The PDK used here is IHP SG13G2 with a modified .lib file: the timing, capacitance and power values were changed, while the .lef, .gds and wire RC files are unchanged. All results below are for the modified .lib, and differ from what the original PDK gives.

--- src/rtl/vdma_rst_pkg.sv ---
// rtl/vdma_rst_pkg.sv - shared types and sizing helpers for the VDMA reset sequencer
package vdma_rst_pkg;

    typedef enum logic [1:0] {
        ST_ASSERT  = 2'd0,
        ST_HOLD    = 2'd1,
        ST_RELEASE = 2'd2,
        ST_DONE    = 2'd3
    } rst_state_e;

    // Counter must reach max(hold, step) - 1; never narrower than one bit.
    function automatic int cnt_width(input int hold_cycles, input int step_cycles);
        int m;
        m = (hold_cycles > step_cycles) ? hold_cycles : step_cycles;
        return (m > 1) ? $clog2(m) : 1;
    endfunction

    function automatic int idx_width(input int num_out);
        return (num_out > 1) ? $clog2(num_out) : 1;
    endfunction

endpackage

--- src/rtl/vdma_sync_nstage.sv ---
// rtl/vdma_sync_nstage.sv - one-bit N-stage synchroniser, async clear to 0 (asserted request)
module vdma_sync_nstage #(
    parameter int STAGES = 2
) (
    input  logic clk_i,
    input  logic rstn_i,
    input  logic d_i,
    output logic q_o
);

    logic [STAGES-1:0] sync_q;

    always_ff @(posedge clk_i or negedge rstn_i) begin
        if (!rstn_i) begin
            sync_q <= '0;
        end else begin
            sync_q <= {sync_q[STAGES-2:0], d_i};
        end
    end

    assign q_o = sync_q[STAGES-1];

endmodule

--- src/rtl/vdma_rst_seq.sv ---
// rtl/vdma_rst_seq.sv - reset sequencer top; VDMA_RST_SEQ_SW_REQ_EN adds the software reset request/ack
module vdma_rst_seq
    import vdma_rst_pkg::*;
#(
    parameter int NUM_SRC     = 3,
    parameter int NUM_OUT     = 3,
    parameter int SYNC_STAGES = 2,
    parameter int HOLD_CYCLES = 16,
    parameter int STEP_CYCLES = 4
) (
    input  logic               sys_clk_i,
    input  logic               rstn_i,
    input  logic [NUM_SRC-1:0] rst_req_n_i,
`ifdef VDMA_RST_SEQ_SW_REQ_EN
    input  logic               sw_rst_req_i,
    output logic               sw_rst_ack_o,
`endif
    output logic [NUM_OUT-1:0] rstn_o,
    output logic               seq_done_o
);

    localparam int CNT_W = cnt_width(HOLD_CYCLES, STEP_CYCLES);
    localparam int IDX_W = idx_width(NUM_OUT);
    localparam logic [CNT_W-1:0] HOLD_LAST = CNT_W'(HOLD_CYCLES - 1);
    localparam logic [CNT_W-1:0] STEP_LAST = CNT_W'(STEP_CYCLES - 1);
    localparam logic [IDX_W-1:0] IDX_LAST  = IDX_W'(NUM_OUT - 1);

    logic [NUM_SRC-1:0] req_sync;
    logic               src_ok;
    logic               done_rise;

    rst_state_e         state_q;
    logic [CNT_W-1:0]   cnt_q;
    logic [IDX_W-1:0]   idx_q;
    logic [NUM_OUT-1:0] rstn_q;
    logic               done_q;

    for (genvar g = 0; g < NUM_SRC; g++) begin : g_sync
        vdma_sync_nstage #(
            .STAGES (SYNC_STAGES)
        ) u_sync (
            .clk_i  (sys_clk_i),
            .rstn_i (rstn_i),
            .d_i    (rst_req_n_i[g]),
            .q_o    (req_sync[g])
        );
    end

`ifdef VDMA_RST_SEQ_SW_REQ_EN
    assign src_ok = (&req_sync) & ~sw_rst_req_i;
`else
    assign src_ok = &req_sync;
`endif

    // Edge on which seq_done_o will rise; shared by the FSM and the software ack.
    assign done_rise = src_ok &&
        (((state_q == ST_HOLD) && (cnt_q == HOLD_LAST) && (NUM_OUT == 1)) ||
         ((state_q == ST_RELEASE) && (cnt_q == STEP_LAST) && (idx_q == IDX_LAST)));

    always_ff @(posedge sys_clk_i or negedge rstn_i) begin
        if (!rstn_i) begin
            state_q <= ST_ASSERT;
            cnt_q   <= '0;
            idx_q   <= '0;
            rstn_q  <= '0;
            done_q  <= 1'b0;
        end else if (!src_ok) begin
            state_q <= ST_ASSERT;
            cnt_q   <= '0;
            idx_q   <= '0;
            rstn_q  <= '0;
            done_q  <= 1'b0;
        end else begin
            case (state_q)
                ST_ASSERT: begin
                    state_q <= ST_HOLD;
                    cnt_q   <= '0;
                end
                ST_HOLD: begin
                    if (cnt_q == HOLD_LAST) begin
                        rstn_q[0] <= 1'b1;
                        cnt_q     <= '0;
                        if (NUM_OUT == 1) begin
                            state_q <= ST_DONE;
                            done_q  <= 1'b1;
                        end else begin
                            idx_q   <= IDX_W'(1);
                            state_q <= ST_RELEASE;
                        end
                    end else begin
                        cnt_q <= cnt_q + 1'b1;
                    end
                end
                ST_RELEASE: begin
                    if (cnt_q == STEP_LAST) begin
                        rstn_q <= rstn_q | (NUM_OUT'(1) << idx_q);
                        cnt_q  <= '0;
                        if (idx_q == IDX_LAST) begin
                            state_q <= ST_DONE;
                            done_q  <= 1'b1;
                        end else begin
                            idx_q <= idx_q + 1'b1;
                        end
                    end else begin
                        cnt_q <= cnt_q + 1'b1;
                    end
                end
                default: begin
                    state_q <= ST_DONE;
                end
            endcase
        end
    end

`ifdef VDMA_RST_SEQ_SW_REQ_EN
    logic pend_q, pend_d;
    logic ack_q, ack_d;

    // Hardware requests leave the flag alone so the ack still follows the replay.
    always_comb begin
        pend_d = sw_rst_req_i | (pend_q & ~done_rise);
        ack_d  = done_rise & pend_q;
    end

    always_ff @(posedge sys_clk_i or negedge rstn_i) begin
        if (!rstn_i) begin
            pend_q <= 1'b0;
            ack_q  <= 1'b0;
        end else begin
            pend_q <= pend_d;
            ack_q  <= ack_d;
        end
    end

    assign sw_rst_ack_o = ack_q;
`endif

    assign rstn_o     = rstn_q;
    assign seq_done_o = done_q;

endmodule
--- config.mk ---
export PLATFORM = ihp-sg13g2
export DESIGN_NAME = vdma_rst_seq
export DESIGN_NICKNAME = d
export VERILOG_FILES = /design/src/rtl/vdma_rst_pkg.sv /design/src/rtl/vdma_sync_nstage.sv /design/src/rtl/vdma_rst_seq.sv
export SDC_FILE = /design/constraint.sdc
export NUM_CORES = 1
export LEC_CHECK = 0
export ABC_CLOCK_PERIOD_IN_PS = 800
export BUFFER_PORTS_ARGS = -buffer_cell sg13g2_buf_4
export CAP_MARGIN = 10
export CORE_AREA = 20 20 83 86
export CTS_CLUSTER_SIZE = 4
export DETAILED_ROUTE_END_ITERATION = 8
export DIE_AREA = 0 0 103 106
export GPL_TIMING_DRIVEN = 1
export LIB_FILES = /design/modified/sg13g2_stdcell_typ_1p20V_25C.lib
export PLACE_DENSITY = 0.61
export SETUP_SLACK_MARGIN = 0.15
export SLEW_MARGIN = 0
export SYNTH_ARGS = -nofsm -noshare
export SYNTH_HDL_FRONTEND = slang
export SYNTH_SLANG_ARGS = --single-unit
--- constraint.sdc ---
create_clock -name sys_clk_i -period 0.8 [get_ports sys_clk_i]
set_input_delay 0 -clock sys_clk_i [delete_from_list [all_inputs] [get_ports sys_clk_i]]
set_output_delay 0 -clock sys_clk_i [all_outputs]
set_load 0.005 [all_outputs]
--- ihp-sg13g2_excerpts/config.mk ---
# Excerpt of ihp-sg13g2/config.mk
# A value set with ?= is a default, which the design's own settings replace.
export DONT_USE_CELLS += \
sg13g2_lgcp_1 \
sg13g2_sighold \
sg13g2_slgcp_1 \
sg13g2_dfrbp_2
export MIN_ROUTING_LAYER    ?= Metal2
export MAX_ROUTING_LAYER    ?= Metal5
--- ihp-sg13g2_excerpts/tech.lef ---
# Excerpt of ihp-sg13g2/lef/sg13g2_tech.lef
LAYER Metal2
  TYPE ROUTING ;
  DIRECTION VERTICAL ;
  PITCH 0.48 ;
  WIDTH 0.20 ;
END Metal2
LAYER Metal3
  TYPE ROUTING ;
  DIRECTION HORIZONTAL ;
  PITCH 0.42 ;
  WIDTH 0.20 ;
END Metal3
LAYER Metal4
  TYPE ROUTING ;
  DIRECTION VERTICAL ;
  PITCH 0.48 ;
  WIDTH 0.20 ;
END Metal4
LAYER Metal5
  TYPE ROUTING ;
  DIRECTION HORIZONTAL ;
  PITCH 0.42 ;
  WIDTH 0.20 ;
END Metal5
# Excerpt of ihp-sg13g2/lef/sg13g2_stdcell.lef
SITE CoreSite
  CLASS CORE ;
  SIZE 0.48 BY 3.78 ;
END CoreSite
--- ihp-sg13g2_excerpts/setRC.tcl ---
# Excerpt of ihp-sg13g2/setRC.tcl
# kohm/um and pF/um, for estimates until the routed wires are extracted.
set_layer_rc -layer Metal2 -resistance 2.53519E-03 -capacitance 1.69121E-04
set_layer_rc -layer Metal3 -resistance 1.54329E-03 -capacitance 1.82832E-04
set_layer_rc -layer Metal4 -resistance 6.31424E-04 -capacitance 1.66454E-04
set_layer_rc -layer Metal5 -resistance 6.84051E-04 -capacitance 8.57431E-05
set_wire_rc -signal -resistance 2.07259E-03 -capacitance 1.73072E-04
set_wire_rc -clock -resistance 2.48603E-03 -capacitance 1.44812E-04
--- ihp-sg13g2_excerpts/modified/cells.lib ---
/* modified .lib: these are not the original PDK's values */
/* An excerpt, not the whole library; the values are the modified ones that the flow read. Cells:
   for some kinds of gate, the type with the most total area after synthesis of the first run. Some
   cells of the worst setup path after layout of the first run are included. Delay tables are given
   for some arcs of that path, cut to the rows and columns near its slews and loads. Further tables
   are examples, with their first few index points only. Everything else is left out. */
/* /design/modified/sg13g2_stdcell_typ_1p20V_25C.lib (modified) */
library (sg13g2_stdcell_typ_1p20V_25C) {
  delay_model : table_lookup;
  capacitive_load_unit (1,pf);
  leakage_power_unit : "1pW";
  time_unit : "1ns";
  voltage_unit : "1V";
  input_threshold_pct_fall : 50;
  input_threshold_pct_rise : 50;
  nom_voltage : 1.2;
  output_threshold_pct_fall : 50;
  output_threshold_pct_rise : 50;
  slew_lower_threshold_pct_fall : 20;
  slew_lower_threshold_pct_rise : 20;
  slew_upper_threshold_pct_fall : 80;
  slew_upper_threshold_pct_rise : 80;
  power_lut_template (POWER_7x7ds1) {
    variable_1 : input_transition_time;
    variable_2 : total_output_net_capacitance;
  }
  lu_table_template (TIMING_DELAY_7x7ds1) {
    variable_1 : input_net_transition;
    variable_2 : total_output_net_capacitance;
  }
  power_lut_template (passive_POWER_7x1ds1) {
    variable_1 : input_transition_time;
  }
  cell (sg13g2_a21oi_1) {
    area : 9.072;
    cell_leakage_power : 127.069;
    pin (Y) {
      direction : "output";
      function : "!((A1*A2)+B1)";
      timing () {
        related_pin : "A1";
        timing_sense : negative_unate;
        timing_type : combinational;
        cell_rise (TIMING_DELAY_7x7ds1) {
          index_1 ("0.0186, 0.0966");
          index_2 ("0.001, 0.0234");
          values ( \
            "0.032368, 0.123305", \
            "0.050127, 0.145702" \
          );
        }
      }
      internal_power () {
        related_pin : "B1";
        rise_power (POWER_7x7ds1) {
          index_1 ("0.0186, 0.0966, 0.174");
          index_2 ("0.001, 0.0234, 0.039");
          values ( \
            "0.00178587, 0.00214219, 0.00210932", \
            "0.00173854, 0.00194401, 0.00198226", \
            "0.00186117, 0.00188305, 0.00193043" \
          );
        }
      }
    }
    pin (A1) {
      direction : "input";
      capacitance : 0.00226044;
    }
    pin (A2) {
      direction : "input";
      capacitance : 0.00228712;
    }
    pin (B1) {
      direction : "input";
      capacitance : 0.00215872;
    }
  }
  cell (sg13g2_and2_1) {
    area : 9.072;
    cell_leakage_power : 138.986;
    pin (X) {
      direction : "output";
      function : "(A*B)";
    }
    pin (A) {
      direction : "input";
      capacitance : 0.0021866;
    }
    pin (B) {
      direction : "input";
      capacitance : 0.00218106;
    }
  }
  cell (sg13g2_and2_2) {
    area : 10.8864;
    pin (X) {
      direction : "output";
      function : "(A*B)";
      timing () {
        related_pin : "A";
        timing_sense : positive_unate;
        timing_type : combinational;
        cell_rise (TIMING_DELAY_7x7ds1) {
          index_1 ("0.0186, 0.0966");
          index_2 ("0.001, 0.0468");
          values ( \
            "0.0730518, 0.142317", \
            "0.105413, 0.175428" \
          );
        }
      }
    }
    pin (A) {
      direction : "input";
      capacitance : 0.00218323;
    }
    pin (B) {
      direction : "input";
      capacitance : 0.00219577;
    }
  }
  cell (sg13g2_and3_1) {
    area : 12.7008;
    pin (X) {
      direction : "output";
      function : "(A*B*C)";
      timing () {
        related_pin : "A";
        timing_sense : positive_unate;
        timing_type : combinational;
        cell_rise (TIMING_DELAY_7x7ds1) {
          index_1 ("0.0186, 0.0966");
          index_2 ("0.001, 0.0234");
          values ( \
            "0.0800114, 0.147302", \
            "0.108313, 0.176058" \
          );
        }
      }
    }
    pin (A) {
      direction : "input";
      capacitance : 0.00218072;
    }
    pin (B) {
      direction : "input";
      capacitance : 0.00216239;
    }
    pin (C) {
      direction : "input";
      capacitance : 0.00216933;
    }
  }
  cell (sg13g2_buf_2) {
    area : 9.072;
    pin (X) {
      direction : "output";
      function : "A";
      timing () {
        related_pin : "A";
        timing_sense : positive_unate;
        timing_type : combinational;
        cell_rise (TIMING_DELAY_7x7ds1) {
          index_1 ("0.0186, 0.0966, 0.174");
          index_2 ("0.001, 0.0468, 0.078");
          values ( \
            "0.0426119, 0.0959135, 0.129175", \
            "0.0710664, 0.125189, 0.158414", \
            "0.0894771, 0.144726, 0.178002" \
          );
        }
      }
    }
    pin (A) {
      direction : "input";
      capacitance : 0.00201683;
    }
  }
  cell (sg13g2_buf_4) {
    area : 14.5152;
    cell_leakage_power : 374.463;
    pin (X) {
      direction : "output";
      function : "A";
    }
    pin (A) {
      direction : "input";
      capacitance : 0.00285066;
    }
  }
  cell (sg13g2_dfrbpq_1) {
    area : 48.9888;
    cell_leakage_power : 929.139;
    pin (Q) {
      direction : "output";
      function : "IQ";
    }
    pin (CLK) {
      direction : "input";
      capacitance : 0.00224344;
      internal_power () {
        rise_power (passive_POWER_7x1ds1) {
          index_1 ("0.0186, 0.0966, 0.174");
          values ( \
            "0.0106049, 0.0102341, 0.0102594" \
          );
        }
      }
    }
    pin (D) {
      direction : "input";
      capacitance : 0.00114989;
    }
    pin (RESET_B) {
      direction : "input";
      capacitance : 0.00412019;
    }
    ff (IQ,IQN) {
      clear : "RESET_B'";
      clocked_on : "CLK";
      next_state : "D";
    }
  }
  cell (sg13g2_dfrbpq_2) {
    area : 50.8032;
    pin (Q) {
      direction : "output";
      function : "IQ";
      timing () {
        related_pin : "CLK";
        timing_sense : non_unate;
        timing_type : rising_edge;
        cell_rise (TIMING_DELAY_7x7ds1) {
          index_1 ("0.0186, 0.0966");
          index_2 ("0.001, 0.0468, 0.078");
          values ( \
            "0.167479, 0.239245, 0.282804", \
            "0.205028, 0.276785, 0.320311" \
          );
        }
      }
    }
    pin (CLK) {
      direction : "input";
      capacitance : 0.00225104;
    }
    pin (D) {
      direction : "input";
      capacitance : 0.00115286;
    }
    pin (RESET_B) {
      direction : "input";
      capacitance : 0.00415588;
    }
    ff (IQ,IQN) {
      clear : "RESET_B'";
      clocked_on : "CLK";
      next_state : "D";
    }
  }
  cell (sg13g2_inv_1) {
    area : 5.4432;
    cell_leakage_power : 85.0543;
    pin (Y) {
      direction : "output";
      function : "!(A)";
      timing () {
        related_pin : "A";
        timing_sense : negative_unate;
        timing_type : combinational;
        cell_rise (TIMING_DELAY_7x7ds1) {
          index_1 ("0.0186, 0.0966");
          index_2 ("0.001, 0.0234");
          values ( \
            "0.0133671, 0.055183", \
            "0.0258917, 0.0827964" \
          );
        }
      }
      internal_power () {
        related_pin : "A";
        rise_power (POWER_7x7ds1) {
          index_1 ("0.0186, 0.0966, 0.174");
          index_2 ("0.001, 0.0234");
          values ( \
            "0.000926206, 0.00119104", \
            "0.000925931, 0.00104362", \
            "0.00103785, 0.00100964" \
          );
        }
      }
    }
    pin (A) {
      direction : "input";
      capacitance : 0.00217926;
    }
  }
  cell (sg13g2_nand3_1) {
    area : 9.072;
    cell_leakage_power : 120.315;
    pin (Y) {
      direction : "output";
      function : "!(A*B*C)";
      timing () {
        related_pin : "A";
        timing_sense : negative_unate;
        timing_type : combinational;
        cell_rise (TIMING_DELAY_7x7ds1) {
          index_1 ("0.0186, 0.0966, 0.174");
          index_2 ("0.001, 0.0234, 0.039");
          values ( \
            "0.0228006, 0.0795546, 0.118037", \
            "0.0438718, 0.117808, 0.157527", \
            "0.0543278, 0.148205, 0.192503" \
          );
        }
      }
    }
    pin (A) {
      direction : "input";
      capacitance : 0.00293737;
    }
    pin (B) {
      direction : "input";
      capacitance : 0.00306968;
    }
    pin (C) {
      direction : "input";
      capacitance : 0.00303875;
    }
  }
  cell (sg13g2_nor2_1) {
    area : 7.2576;
    cell_leakage_power : 94.5328;
    pin (Y) {
      direction : "output";
      function : "!(A+B)";
    }
    pin (A) {
      direction : "input";
      capacitance : 0.00218929;
    }
    pin (B) {
      direction : "input";
      capacitance : 0.00210172;
    }
  }
  cell (sg13g2_nor4_1) {
    area : 10.8864;
    pin (Y) {
      direction : "output";
      function : "!(A+B+C+D)";
      timing () {
        related_pin : "C";
        timing_sense : negative_unate;
        timing_type : combinational;
        cell_fall (TIMING_DELAY_7x7ds1) {
          index_1 ("0.0186, 0.0966, 0.174");
          index_2 ("0.001, 0.0234, 0.039");
          values ( \
            "0.0184003, 0.0507563, 0.0726762", \
            "0.0372863, 0.0805373, 0.103932", \
            "0.0480426, 0.10334, 0.130401" \
          );
        }
      }
    }
    pin (A) {
      direction : "input";
      capacitance : 0.00215046;
    }
    pin (B) {
      direction : "input";
      capacitance : 0.00216216;
    }
    pin (C) {
      direction : "input";
      capacitance : 0.00214008;
    }
    pin (D) {
      direction : "input";
      capacitance : 0.00203946;
    }
  }
  cell (sg13g2_o21ai_1) {
    area : 9.072;
    cell_leakage_power : 212.755;
    pin (Y) {
      direction : "output";
      function : "!((A1+A2)*B1)";
      timing () {
        related_pin : "A1";
        timing_sense : negative_unate;
        timing_type : combinational;
        cell_rise (TIMING_DELAY_7x7ds1) {
          index_1 ("0.0186, 0.0966, 0.174");
          index_2 ("0.001, 0.0234");
          values ( \
            "0.062831, 0.210209", \
            "0.0896274, 0.24067", \
            "0.107051, 0.266739" \
          );
        }
      }
    }
    pin (A1) {
      direction : "input";
      capacitance : 0.00289953;
    }
    pin (A2) {
      direction : "input";
      capacitance : 0.00287292;
    }
    pin (B1) {
      direction : "input";
      capacitance : 0.00276028;
    }
  }
  cell (sg13g2_or3_1) {
    area : 12.7008;
    cell_leakage_power : 220.681;
    pin (X) {
      direction : "output";
      function : "(A+B+C)";
      timing () {
        related_pin : "A";
        timing_sense : positive_unate;
        timing_type : combinational;
        cell_fall (TIMING_DELAY_7x7ds1) {
          index_1 ("0.0186, 0.0966");
          index_2 ("0.001, 0.0234, 0.039");
          values ( \
            "0.101053, 0.158011, 0.186794", \
            "0.121579, 0.178655, 0.20771" \
          );
        }
      }
    }
    pin (A) {
      direction : "input";
      capacitance : 0.00223104;
    }
    pin (B) {
      direction : "input";
      capacitance : 0.00217376;
    }
    pin (C) {
      direction : "input";
      capacitance : 0.00206665;
    }
  }
  cell (sg13g2_xor2_1) {
    area : 14.5152;
    cell_leakage_power : 245.807;
    pin (X) {
      direction : "output";
      function : "(A^B)";
      timing () {
        related_pin : "A";
        timing_sense : non_unate;
        timing_type : combinational;
        cell_rise (TIMING_DELAY_7x7ds1) {
          index_1 ("0.0186, 0.0966");
          index_2 ("0.001, 0.0234, 0.039");
          values ( \
            "0.0593135, 0.192574, 0.283843", \
            "0.088213, 0.226005, 0.317571" \
          );
        }
      }
    }
    pin (A) {
      direction : "input";
      capacitance : 0.00586018;
    }
    pin (B) {
      direction : "input";
      capacitance : 0.00523832;
    }
  }
}
(results with the modified .lib)
Word-level counts from Yosys, hierarchy flattened

Cells that the tools add are included.

Bits in registers: 18
Output and inout bits: 4
Input port bits: 5

Equal/unequal tests: 14
Multiplexer cells: 23
Bitwise logic cells: 1
$add $sub $neg: 2
Shifts and indexed selects: 1
Reductions and logical operators: 7

Operator list:

| kind                | number |
|---|---|
| $mux 2              | 9 |
| $mux 4              | 3 |
| $pmux 4 s3          | 1 |
| $reduce_and 3->1    | 4 |
| $ne 3x2->1 const B  | 3 |
| $mux 3              | 2 |
| $ne 2x1->1 const B  | 3 |
| $pmux 2 s3          | 1 |
| $mux 1              | 5 |
| $add 4x1->4 const B | 1 |
| $eq 2x2->1 const B  | 2 |
| $eq 4x2->1 const B  | 1 |
| $eq 4x4->1 const B  | 1 |
| $ne 4x1->1 const B  | 1 |
| $pmux 2 s2          | 1 |
| $reduce_and 4->1    | 1 |
| $ne 3x1->1 const B  | 1 |
| $ne 3x3->1 const B  | 1 |
| $or 3x3->3          | 1 |
| $shl 1x2->3 const A | 1 |
| $add 2x1->2 const B | 1 |
| $eq 2x1->1 const B  | 1 |
| $logic_not 2->1     | 1 |
| $pmux 1 s2          | 1 |
| $reduce_and 2->1    | 1 |

Logic depth before layout (Yosys ltp)

Gate-level depths: netlist of the first run.

Word-level depth: 5
Depth in mapped cells: 5

Modules after synthesis

Synthesis of the first run repeated with hierarchy kept, for this count alone.

Cell total of the unflattened synthesis: 75
Area, all modules: 1429.7 um^2

Modules (own cells, without submodules):

| module           | cells each | times used | seq. area each (um^2) | area each (um^2) |
|---|---|---|---|---|
| vdma_rst_seq     | 69         | 1          | 587.9                 | 1135.8 |
| vdma_sync_nstage | 2          | 3          | 98.0                  | 98.0 |

Worst setup path before layout of the first run

Ideal clock, no wire load.

Kind: register -> register
Start point: reg state_q[1]
End point: reg idx_q[1]
Data required time: 686 ps
Path slack: 93 ps
Buffers on the path: 0
Period minus slack after synthesis: 707 ps
Cell stages (with the launch flop): 5
Setup time: 114 ps
Data arrival time: 593 ps
Path through: dfrbpq_1 > nor2b_2 > and4_1 > and3_1 > or3_1

Longest elaborated chain between the ends: 3

Ends and longest elaborated chain:

| what                                                        | RTL line            | RTL |
|---|---|---|
| start, declared                                             | vdma_rst_seq.sv:32  | `rst_state_e state_q;` |
| start signal, assigned                                      | vdma_rst_seq.sv:62  | `state_q <= ST_ASSERT;` |
| start signal, assigned                                      | vdma_rst_seq.sv:68  | `state_q <= ST_ASSERT;` |
| start signal, assigned                                      | vdma_rst_seq.sv:76  | `state_q <= ST_HOLD;` |
| $eq 2x2->1 / $eq 2x1->1 (equally long branches)             | vdma_rst_seq.sv:74  | `case (state_q)` |
| $ne 3x3->1 (no line) (tied with other cells)                | -                   |  |
| $reduce_and 4->1 (no line) / $mux 2 (equally long branches) | -                   |  |
| end signal, assigned                                        | vdma_rst_seq.sv:102 | `idx_q <= idx_q + 1'b1;` |
| end, declared                                               | vdma_rst_seq.sv:34  | `logic [IDX_W-1:0] idx_q;` |

Several ways; a longest one is shown, not always the timed one.
A chain may end at the register's enable or synchronous reset.

Worst setup path in the final report of the first run

Start point: reg cnt_q[0]
End point: reg idx_q[1]

Longest elaborated chain between the ends: 3

Ends and longest elaborated chain:

| what                                            | RTL line                               | RTL |
|---|---|---|
| start, declared                                 | vdma_rst_seq.sv:33                     | `logic [CNT_W-1:0] cnt_q;` |
| start signal, assigned                          | vdma_rst_seq.sv:91                     | `cnt_q <= cnt_q + 1'b1;` |
| start signal, assigned                          | vdma_rst_seq.sv:105                    | `cnt_q <= cnt_q + 1'b1;` |
| $eq 4x2->1 / $eq 4x4->1 (equally long branches) | vdma_rst_seq.sv:95, vdma_rst_seq.sv:80 |  |
| $ne 3x2->1 (no line)                            | -                                      |  |
| $reduce_and 4->1 (no line) *                    | -                                      |  |

Mark *: on every way between the ends. The rest lies on a longest branch, timed or not.

Use of the excerpt's cells after synthesis of the first run

Cells by type:

| cell                          | number | total area (um^2) |
|---|---|---|
| dfrbpq_1                      | 18     | 881.8 |
| a21oi_1                       | 10     | 90.7 |
| inv_1                         | 7      | 38.1 |
| and2_1                        | 4      | 36.3 |
| nor2_1                        | 5      | 36.3 |
| nand3_1                       | 3      | 27.2 |
| o21ai_1                       | 3      | 27.2 |
| and3_1                        | 2      | 25.4 |
| nor4_1                        | 2      | 21.8 |
| buf_4                         | 1      | 14.5 |
| xor2_1                        | 1      | 14.5 |
| or3_1                         | 1      | 12.7 |
| types not in the excerpt (10) | 17     | 181.4 |
| total                         | 74     | 1407.9 |

Slew, load and delay along the final worst setup path of the first run

Extracted parasitics: loads include the wires, and delays are computed at the effective capacitance, not at the whole load.

Kind: register -> register
Clock arrival at the launching flip-flop: 0.1302 ns

Arcs:

| cell     | pins   | edge in and out | input wire delay (ns) | input slew (ns) | fanout | load capacitance (pF) | arc delay (ns) |
|---|---|---|---|---|---|---|---|
| dfrbpq_2 | CLK->Q | rise->rise      | 0.0000                | 0.0402          | 2      | 0.0065                | 0.1865 |
| and2_2   | A->X   | rise->rise      | 0.0001                | 0.0288          | 5      | 0.0153                | 0.0988 |
| buf_2    | A->X   | rise->rise      | 0.0001                | 0.0424          | 2      | 0.0069                | 0.0582 |
| and3_1   | A->X   | rise->rise      | 0.0000                | 0.0203          | 3      | 0.0109                | 0.1103 |
| nor4_1   | C->Y   | rise->fall      | 0.0001                | 0.0536          | 1      | 0.0047                | 0.0330 |
| or3_1    | A->X   | fall->fall      | 0.0000                | 0.0250          | 1      | 0.0031                | 0.1080 |

Data arrival time: 0.7255 ns
Data required time: 0.8183 ns
Path slack: 0.0928 ns

(results with the modified .lib)
==> results of run 1 <==
[Yosys cell counts, types with 2 or more instances]
| cell type | instances | area share |
|---|---|---|
| and4_1 | 2 | 0.021 |
| a221oi_1 | 2 | 0.021 |
| nand3_1 | 3 | 0.019 |
| inv_1 | 7 | 0.027 |
| and2_1 | 4 | 0.026 |
| nand2_1 | 3 | 0.015 |
| nor2_1 | 5 | 0.026 |
| dfrbpq_1 | 18 | 0.63 |
| nor4_1 | 2 | 0.015 |
| nor3_1 | 3 | 0.019 |
| a21oi_1 | 10 | 0.064 |
| o21ai_1 | 3 | 0.019 |
| and3_1 | 2 | 0.018 |
| nor2b_1 | 2 | 0.013 |
[worst max path at each step]
| stage | endpoint | cells after the start | slack (ns) |
|---|---|---|---|
| 6_report | idx_q[1] | 5 | 0.09 |
| 5_1_grt | idx_q[1] | 4 | 0.07 |
| 4_1_cts | idx_q[1] | 5 | 0.10 |
| 3_5_place_dp | idx_q[1] | 5 | 0.05 |
| 3_3_place_gp | idx_q[1] | 4 | 0.06 |
| 2_1_floorplan | idx_q[1] | 4 | 0.13 |
[report_power, final]
group	switching (W)	internal (W)
combinational	0.0000192	0.0000153
clock	0.000170	0.0000860
sequential	0.00000321	0.00118
[what timing repair did]
| action | in CTS | in global routing |
|---|---|---|
| pin swaps | 5 | 3 |
| setup buffers | 15 | 2 |
| resized for setup | 8 | 5 |
| hold buffers | 3 | 0 |
| hold endpoints to repair | 3 | 0 |
| setup endpoints to repair | 10 | 11 |
[kinds of logic (layout without fill, tap and decap cells)]
kind of cell,after synthesis,in the layout,synth area share
compound gates,17,17,0.121
xor+xnor,1,1,0.0103
buf+inv,9,48,0.0425
flops,18,18,0.626
simple gates,29,29,0.200
[registers in the layout, summed over array words and instances, names as in the netlist]
signal                flops
g_sync.u_sync.sync_q      6
cnt_q                     4
rstn_o                    3
idx_q                     2
state_q                   2
seq_done_o                1
[per-stage QoR]
step                cell area, sq um  utilization  std cells  setup slack (ns)
finish                          1810        0.480        113            0.0928
global route                    1810        0.480        113            0.0665
CTS                             1780        0.472        111             0.104
detailed placement              1540        0.409         85            0.0460
global placement                1540        0.409         85            0.0604
floorplan                       1420            -         74             0.130
[cells in the final DEF, fill, tap and decap left out, drive strengths merged]
master	count
a21o	1
a21oi	10
a221oi	2
a22oi	1
and2	4
and3	2
and4	2
buf	36
dfrbpq	18
dlygate4sd3	3
inv	9
nand2	3
nand3	3
nand3b	1
nor2	5
nor2b	3
nor3	3
nor4	2
o21ai	3
or3	1
xor2	1
[layout make-up]
cell class              instances  share of cell area
inverters                       7              0.0210
repair buffers                 33               0.185
flip-flops and latches         18               0.492
multi-input cells              47               0.267
clock inverters                 2             0.00601
clock buffers                   6              0.0291
[per-layer routing]
| metal | wire [um] | part of all wire |
|---|---|---|
| Metal5 | 0 | 0 |
| Metal4 | 55 | 0.024 |
| Metal3 | 913 | 0.41 |
| Metal2 | 1290 | 0.57 |
==> qor.yml, run 1 <==
portBuffers: 8
initialDrtViolationCount: 25
clock-sinks: 18
critPathBufInv: 1
status: "completed"
final_nets: 117
vias: 637
worstSkewPairLatency_ns: 0.13
drt-total-wl_um: 2250
die_area_sq_um: 10900
std_cell_rows: 16
drive_gt1_frac: 0.257
power.total_w: 0.00147
synth_cell_types: 22
drc: 0
crit_slowest_cell: "dfrbpq_2"
drtAntennaViolNets: 0
use_metal3: 0.0484
r2r_cells: 5
fillCellCount: 207
core-area_sq_um: 3770
grt_use_total: 0.0317
hp-class: "input pin to asynchronous set/reset pin"
overflow: 0
power_density_nw_per_um2: 812
period_needed_ns: 0.707
cp-end-kind: "register"
antennaDiodeCount: 0
ir_worst_vdd_mv: 4.67
setup_viol: 0
max_freq_mhz: 1410
finalHoldViolations: 0
grt_pass1_vias: 637
r2r_slack_ns: 0.09
critPathMaxFanout: 5
ioPinCount: 9
syn-cell-area_sq_um: 1410
cp.arrival_ns: 0.73
numCtsBuffers: 5
grt_pass1_wl_um: 3660
clockBufferDepth: 2
postSynthCellCount: 74
wl_per_cell_um: 19.9
start_util: 0.373
yosys_warnings: 1
use_metal4: 0
worstMarginPinSlew_ns: 0.129
multi_input_area_sq_um: 483
top_usage_layer: "Metal2"
finalCritPeriodShare: 0.884
antenna_found_initial: 0
tap_cells: 0
crit_type: "register to register"
ys_seq_area_frac: 0.626
power.leakage_nw: 188
slowest_delay_ns: 0.19
drv_fanout: 0
cts-root-buf: "buf_2"
ys_seq_elements: 18
tns_ns: 0
slew_headroom: 0.948
r2r_end: "idx_q[1]"
crit_required_ns: 0.82
vias_per_cell: 5.64
finClkSkew_ns: 0.00543
startpoint_type: "register"
areaGrowthSynthToFinish_pct: 28.6
dpl.hpwl_um: 1480
grtUsagemetal2: 0.0837
synth.avg_cell_area_sq_um: 19.0
rr_startpoint: "cnt_q[0]"
drtPass1Iterations: 4
whs_ns: 0.0365
startpoint: "cnt_q[0]"
cts_tree: "built"
clkSlewWorstSetupHoldPaths_ns: 0.04
ctsHtreeMaxLevel: 2
die_h_um: 106
rsz0062_at_grt: "yes"
crit_family: "simple AND/OR/NAND/NOR gates"
syn-num-nets: 79
max_cap_viol_count: 0
seq_area_sq_um: 891
grt_start_max_net_pins: 8
path_cells: "and2_2 -> buf_2 -> and3_1 -> nor4_1 -> or3_1"
synth_flop_cell: "dfrbpq_1"
die_x_um: 103
gp_congestion: 0.492
drv_slew: 0
Note: power is estimated with default switching activity, not from simulation.
==> inputs of run 2 (changes only) <==
--- a/config.mk
+++ b/config.mk
@@ -5,16 +5,16 @@
 export SDC_FILE = /design/constraint.sdc
 export NUM_CORES = 1
 export LEC_CHECK = 0
-export ABC_CLOCK_PERIOD_IN_PS = 800
-export BUFFER_PORTS_ARGS = -buffer_cell sg13g2_buf_4
+export ABC_CLOCK_PERIOD_IN_PS = 900
 export CAP_MARGIN = 10
 export CORE_AREA = 20 20 83 86
 export CTS_CLUSTER_SIZE = 4
 export DETAILED_ROUTE_END_ITERATION = 8
 export DIE_AREA = 0 0 103 106
+export DONT_BUFFER_PORTS = 1
 export GPL_TIMING_DRIVEN = 1
 export LIB_FILES = /design/modified/sg13g2_stdcell_typ_1p20V_25C.lib
-export PLACE_DENSITY = 0.61
+export PLACE_DENSITY = 0.56
 export SETUP_SLACK_MARGIN = 0.15
 export SLEW_MARGIN = 0
 export SYNTH_ARGS = -nofsm -noshare
==> constraint.sdc (replaced) <==
create_clock -name sys_clk_i -period 0.9 [get_ports sys_clk_i]
set_input_delay 0 -clock sys_clk_i [delete_from_list [all_inputs] [get_ports sys_clk_i]]
set_output_delay 0 -clock sys_clk_i [all_outputs]
set_load 0.005 [all_outputs]
(results with the modified .lib)
==> qor.yml, run 2 (synthesis results as in run 1) <==
die_x_um: 103  # unchanged
grt_use_total: 0.0283  # -0.00337
grt_pass1_vias: 543  # -15%
numCtsBuffers: 5  # unchanged
drtAntennaViolNets: 0  # unchanged
place_inst: 75  # -12%
antennaDiodeCount: 0  # unchanged
gp_congestion: 0.490  # -0.57%
finalHoldViolations: 0  # unchanged
critPathBufInv: 0  # -1
wl_metal4_um: 62  # +13%
cts-root-buf: "buf_2"
crit_required_ns: 0.91  # +0.09 ns
drtPass1Iterations: 4  # unchanged
p_switching_w: 0.000162  # -16%
p_seq_frac: 0.815  # +0.013
startpoint: "state_q[0]"
internal_power_w: 0.00112  # -12%
power_frac_clock: 0.165  # -0.010
r2r_cells: 4  # -1
hold_depth: 1
drive_gt1_frac: 0.143  # -0.114
startpoint_type: "register"
max_cap_viol_count: 0  # unchanged
finalCritPeriodShare: 0.794  # -0.0898
initialDrtViolationCount: 30  # +20%
cp.arrival_ns: 0.73  # about the same
path_cells: "nor2b_2 -> and4_1 -> and3_1 -> or3_1"
clock-sinks: 18  # unchanged
combPwrFrac: 0.020  # -0.003
crit_slowest_cell: "dfrbpq_2"
vias_per_cell: 6.33  # +12%
final_nets: 96  # -18%
rsz0062_at_grt: "yes"
largest_register: "g_sync.u_sync.sync_q"
antenna_found_initial: 0  # unchanged
clockBufferDepth: 2  # unchanged
grt_pass1_wl_um: 3180  # -13%
vias: 576  # -9.6%
dpl.hpwl_um: 1380  # -6.6%
die_area_sq_um: 10900  # unchanged
ioPinCount: 9  # unchanged
wl_metal2_um: 1090  # -15%
grt_start_max_net_pins: 19  # +11
clkSlewWorstSetupHoldPaths_ns: 0.04  # about the same
slew_headroom: 0.936  # -0.0120
stdcell_count: 91  # -19%
ctsHtreeMaxLevel: 2  # unchanged
crit_end: "idx_q[1]"
switching_share: 0.126  # -0.00492
worstMarginPinSlew_ns: 0.159  # +0.0301 ns
crit_type: "register to register"
finClkSkew_ns: 0.00666  # +0.00122 ns
r2r_end: "idx_q[1]"
cp-end-kind: "register"
wl_metal3_um: 961  # +5.3%
rr_startpoint: "state_q[0]"
ir_worst_vdd_mv: 4.52  # -3.1%
start_util: 0.373  # unchanged
core-area_sq_um: 3770  # unchanged
tap_cells: 0  # unchanged
r2r_slack_ns: 0.19  # +0.09 ns
tns_ns: 0  # unchanged
setup_viol: 0  # unchanged
areaGrowthSynthToFinish_pct: 13.3
max_freq_mhz: 1400  # -1.1%
portBuffers: 0  # -8
power_density_nw_per_um2: 806  # -0.68%
cts_tree: "built"
final_common_cell: "dfrbpq_1"
period_needed_ns: 0.715  # +0.00760 ns
power.leakage_nw: 200  # +6.5%
drc: 0  # unchanged
die_h_um: 106  # unchanged
drv_fanout: 0  # unchanged
wl_per_cell_um: 23.2  # +16%
overflow: 0  # unchanged
cp.depth: 4  # -1
mostFrequentLayoutCells: "dfrbpq_1 (16), a21oi_1 (10), inv_1 (9)"
critPathMaxFanout: 8  # +3
crit_family: "simple AND/OR/NAND/NOR gates"
std_cell_rows: 16  # unchanged
drv_slew: 0  # unchanged
hp-class: "input pin to register"
largest_reg_flops: 6  # unchanged
status: "completed"
slowest_delay_ns: 0.21  # +0.02 ns
worstSkewPairLatency_ns: 0.13  # about the same
drt-total-wl_um: 2110  # -6.3%
## run 2: changes by cell type in the layout (fill, tap and decap cells not counted), moves of 3 or more
cell / change
buf_1: -11
buf_2: -5
buf_4: -8
dfrbpq_1: +3
dfrbpq_2: -3
## run 2: worst register-to-register path, stage by stage (launching register included)
cell      delay (ns)
dfrbpq_2        0.21
nor2b_2         0.08
and4_1          0.15
and3_1          0.11
or3_1           0.05
## run 2: repair_timing
action                                  CTS  global route
gates resized for setup                   4             5
pin swaps                                 0             2
endpoints found under the hold margin    21             0
cloned                                    0             0
endpoints found under the setup margin    3             3
setup buffers                             0             2
hold buffers                              4             0
## run 2: worst min-delay path by stage
stage	endpoint	startpoint	slack (ns)
after floorplan	g_sync[0].u_sync.sync_q[0]	rst_req_n_i[0]	0.03
after global placement	g_sync[2].u_sync.sync_q[0]	rst_req_n_i[2]	0.03
after detailed placement	g_sync[2].u_sync.sync_q[0]	rst_req_n_i[2]	0.03
after CTS	g_sync[2].u_sync.sync_q[0]	rst_req_n_i[2]	0.17
after global routing	g_sync[2].u_sync.sync_q[0]	rst_req_n_i[2]	0.16
final	g_sync[2].u_sync.sync_q[0]	rst_req_n_i[2]	0.18
## run 2: power by group through the flow
stage                     Combinational, W  Clock, W  Sequential (W)
final                            0.0000257  0.000212         0.00105
after CTS                        0.0000239  0.000226         0.00105
after global routing             0.0000297  0.000255         0.00105
after floorplan                 0.00000662         0         0.00106
after detailed placement        0.00000913         0         0.00106
after global placement          0.00000911         0         0.00106
## run 2: cell type report
type	count	area, sq um
clock buffers	5	45.4
repair buffers	12	142
inverters	7	38.1
clock inverters	2	10.9
flip-flops and latches	18	885
fillers	233	2180
multi-input cells	47	474
## run 2: layer usage
| metal | global-route usage | share of wire |
|---|---|---|
| Metal5 | 0 | 0 |
| Metal4 | 0 | 0.029 |
| Metal2 | 0.0653 | 0.51 |
| Metal3 | 0.0500 | 0.46 |
## run 2: metrics by stage
step / util / power [W] / hold WS [ns] / setup WS, ns / instance area, sq um
after floorplan: - / 0.00106 / 0.0322 / 0.193 / 1410
after global placement: 0.373 / 0.00107 / 0.0324 / 0.146 / 1410
after detailed placement: 0.373 / 0.00107 / 0.0324 / 0.117 / 1410
after CTS: 0.408 / 0.00130 / 0.170 / 0.148 / 1540
after global routing: 0.423 / 0.00133 / 0.158 / 0.138 / 1590
final: 0.423 / 0.00129 / 0.178 / 0.185 / 1590
==> inputs of run 3 (changes only) <==
--- a/config.mk
+++ b/config.mk
@@ -5,7 +5,7 @@
 export SDC_FILE = /design/constraint.sdc
 export NUM_CORES = 1
 export LEC_CHECK = 0
-export ABC_CLOCK_PERIOD_IN_PS = 900
+export ABC_CLOCK_PERIOD_IN_PS = 800
 export CAP_MARGIN = 10
 export CORE_AREA = 20 20 83 86
 export CTS_CLUSTER_SIZE = 4
==> constraint.sdc (replaced) <==
create_clock -name sys_clk_i -period 0.8 [get_ports sys_clk_i]
set_input_delay 0 -clock sys_clk_i [delete_from_list [all_inputs] [get_ports sys_clk_i]]
set_output_delay 0 -clock sys_clk_i [all_outputs]
set_load 0.005 [all_outputs]
(results with the modified .lib)
==> qor.yml, run 3 (synthesis results as in run 1) <==
status: "completed"
tns_ns: 0  # unchanged
dpl.hpwl_um: 1390  # +0.75%
max_cap_viol_count: 0  # unchanged
slew_headroom: 0.956  # +0.0198
overflow: 0  # unchanged
vias_per_cell: 5.91  # -6.6%
use_metal3: 0.0484  # -0.00165
cts_tree: "built"
antenna_found_initial: 0  # unchanged
top_usage_layer: "Metal2"
use_metal4: 0  # unchanged
hp-class: "input pin to register"
period_needed_ns: 0.718  # +0.00296 ns
cp-end-kind: "register"
start_util: 0.373  # unchanged
startpoint_type: "register"
drive_gt1_frac: 0.255  # +0.112
finalHoldViolations: 0  # unchanged
initialDrtViolationCount: 27  # -10%
fillCellCount: 213  # -8.6%
critPathMaxFanout: 5  # -3
tap_cells: 0  # unchanged
ctsHtreeMaxLevel: 2  # unchanged
mostFrequentLayoutCells: "dfrbpq_1 (13), buf_1 (12), buf_2 (10)"
stdcell_count: 102  # +12%
ir_worst_vdd_mv: 4.97  # +10%
clockBufferDepth: 2  # unchanged
place_inst: 76  # +1.3%
core-area_sq_um: 3770  # unchanged
worstSkewPairLatency_ns: 0.13  # about the same
areaGrowthSynthToFinish_pct: 22.8
cp.arrival_ns: 0.75  # +0.02 ns
drtAntennaViolNets: 0  # unchanged
drc: 0  # unchanged
die_area_sq_um: 10900  # unchanged
cts-root-buf: "buf_2"
power_density_nw_per_um2: 856  # +6.3%
drtPass1Iterations: 3  # -1
portBuffers: 0  # unchanged
setup_viol: 0  # unchanged
clkSlewWorstSetupHoldPaths_ns: 0.05  # about the same
drt-total-wl_um: 2300  # +8.9%
power.leakage_nw: 193  # -3.6%
final_nets: 106  # +10%
finalCritPeriodShare: 0.897  # +0.103
crit_type: "register to register"
std_cell_rows: 16  # unchanged
drv_fanout: 0  # unchanged
max_freq_mhz: 1390  # -0.41%
gp_congestion: 0.490  # +0.10%
grt_use_total: 0.0300  # +0.00164
ioPinCount: 9  # unchanged
die_h_um: 106  # unchanged
rsz0062_at_grt: "yes"
finClkSkew_ns: 0.00945  # +0.00280 ns
grtUsagemetal2: 0.0754  # +0.0101
drv_slew: 0  # unchanged
grt_pass1_vias: 596  # +9.8%
antennaDiodeCount: 0  # unchanged
final_common_cell: "dfrbpq_1"
clock-sinks: 18  # unchanged
grt_pass1_wl_um: 3480  # +9.3%
worstMarginPinSlew_ns: 0.110  # -0.0495 ns
numCtsBuffers: 5  # unchanged
largest_reg_flops: 6  # unchanged
largest_register: "g_sync.u_sync.sync_q"
vias: 603  # +4.7%
final_core_utilization: 0.458  # +0.0356
die_x_um: 103  # unchanged
grt_start_max_net_pins: 19  # unchanged
wl_per_cell_um: 22.5  # -2.8%
crit_required_ns: 0.83  # -0.08 ns
-- run 3: cell types whose count changed in the layout (fill, tap and decap cells not counted), moves of 2 or more --
cell	change
buf_1	+6
dfrbpq_1	-3
a21oi_2	+2
dfrbpq_2	+3
a21oi_1	-2
buf_2	+4
-- run 3: worst max-delay path: stages (launching register included) --
cell      delay (ns)
dfrbpq_2        0.19
and2_2          0.10
buf_2           0.06
and3_1          0.12
nor4_1          0.03
or3_1           0.10
-- run 3: final timing paths --
kind / startpoint / endpoint / cells past startpoint / slack (ns)
max in group asynchronous: rstn_i / g_sync[0].u_sync.sync_q[1] / 3 / 0.24
worst min register to register: g_sync[1].u_sync.sync_q[0] / g_sync[1].u_sync.sync_q[1] / 0 / 0.20
worst max register to register: cnt_q[0] / idx_q[1] / 5 / 0.08
worst min-delay path: rst_req_n_i[1] / g_sync[1].u_sync.sync_q[0] / 1 / 0.17
worst max-delay path: cnt_q[0] / idx_q[1] / 5 / 0.08
min in group asynchronous: rstn_i / rstn_o[1] / 1 / 0.31
-- run 3: what timing repair did --
action | in CTS | in global routing
gates cloned | 0 | 0
resized for setup | 8 | 9
setup endpoints to repair | 9 | 17
hold buffers | 4 | 0
setup buffers | 7 | 5
pin swaps | 3 | 3
endpoints found under the hold margin | 21 | 0
-- run 3: through the flow --
step / power, W / setup slack (ns) / hold slack [ns] / instance area (sq um)
floorplan: 0.00120 / 0.130 / 0.0322 / 1420
global placement: 0.00120 / 0.0768 / 0.0324 / 1420
detailed placement: 0.00120 / 0.0591 / 0.0324 / 1420
CTS: 0.00148 / 0.0986 / 0.162 / 1630
global route: 0.00153 / 0.0524 / 0.159 / 1730
finish: 0.00148 / 0.0823 / 0.171 / 1730
-- run 3: layer usage --
layer	part of all wire	wire length, um	vias up
Metal1	-	-	327
Metal2	0.53	1230	263
Metal3	0.44	1020	13
Metal4	0.023	53	0
Metal5	0	0	-
-- run 3: area by class of cell --
| type | instances | area (sq um) | area share |
|---|---|---|---|
| clock inverters | 2 | 10.9 | 0.00630 |
| multi-input cells | 47 | 499 | 0.289 |
| inverters | 7 | 38.1 | 0.0220 |
| clock buffers | 6 | 52.6 | 0.0304 |
| repair buffers | 22 | 238 | 0.137 |
| flip-flops and latches | 18 | 891 | 0.515 |
-- run 3: where the power goes --
group          internal (W)  total [W]  switching (W)
Combinational     0.0000133  0.0000335      0.0000201
Clock             0.0000863   0.000270       0.000184
Sequential          0.00117    0.00118     0.00000323
Total               0.00127    0.00148       0.000207
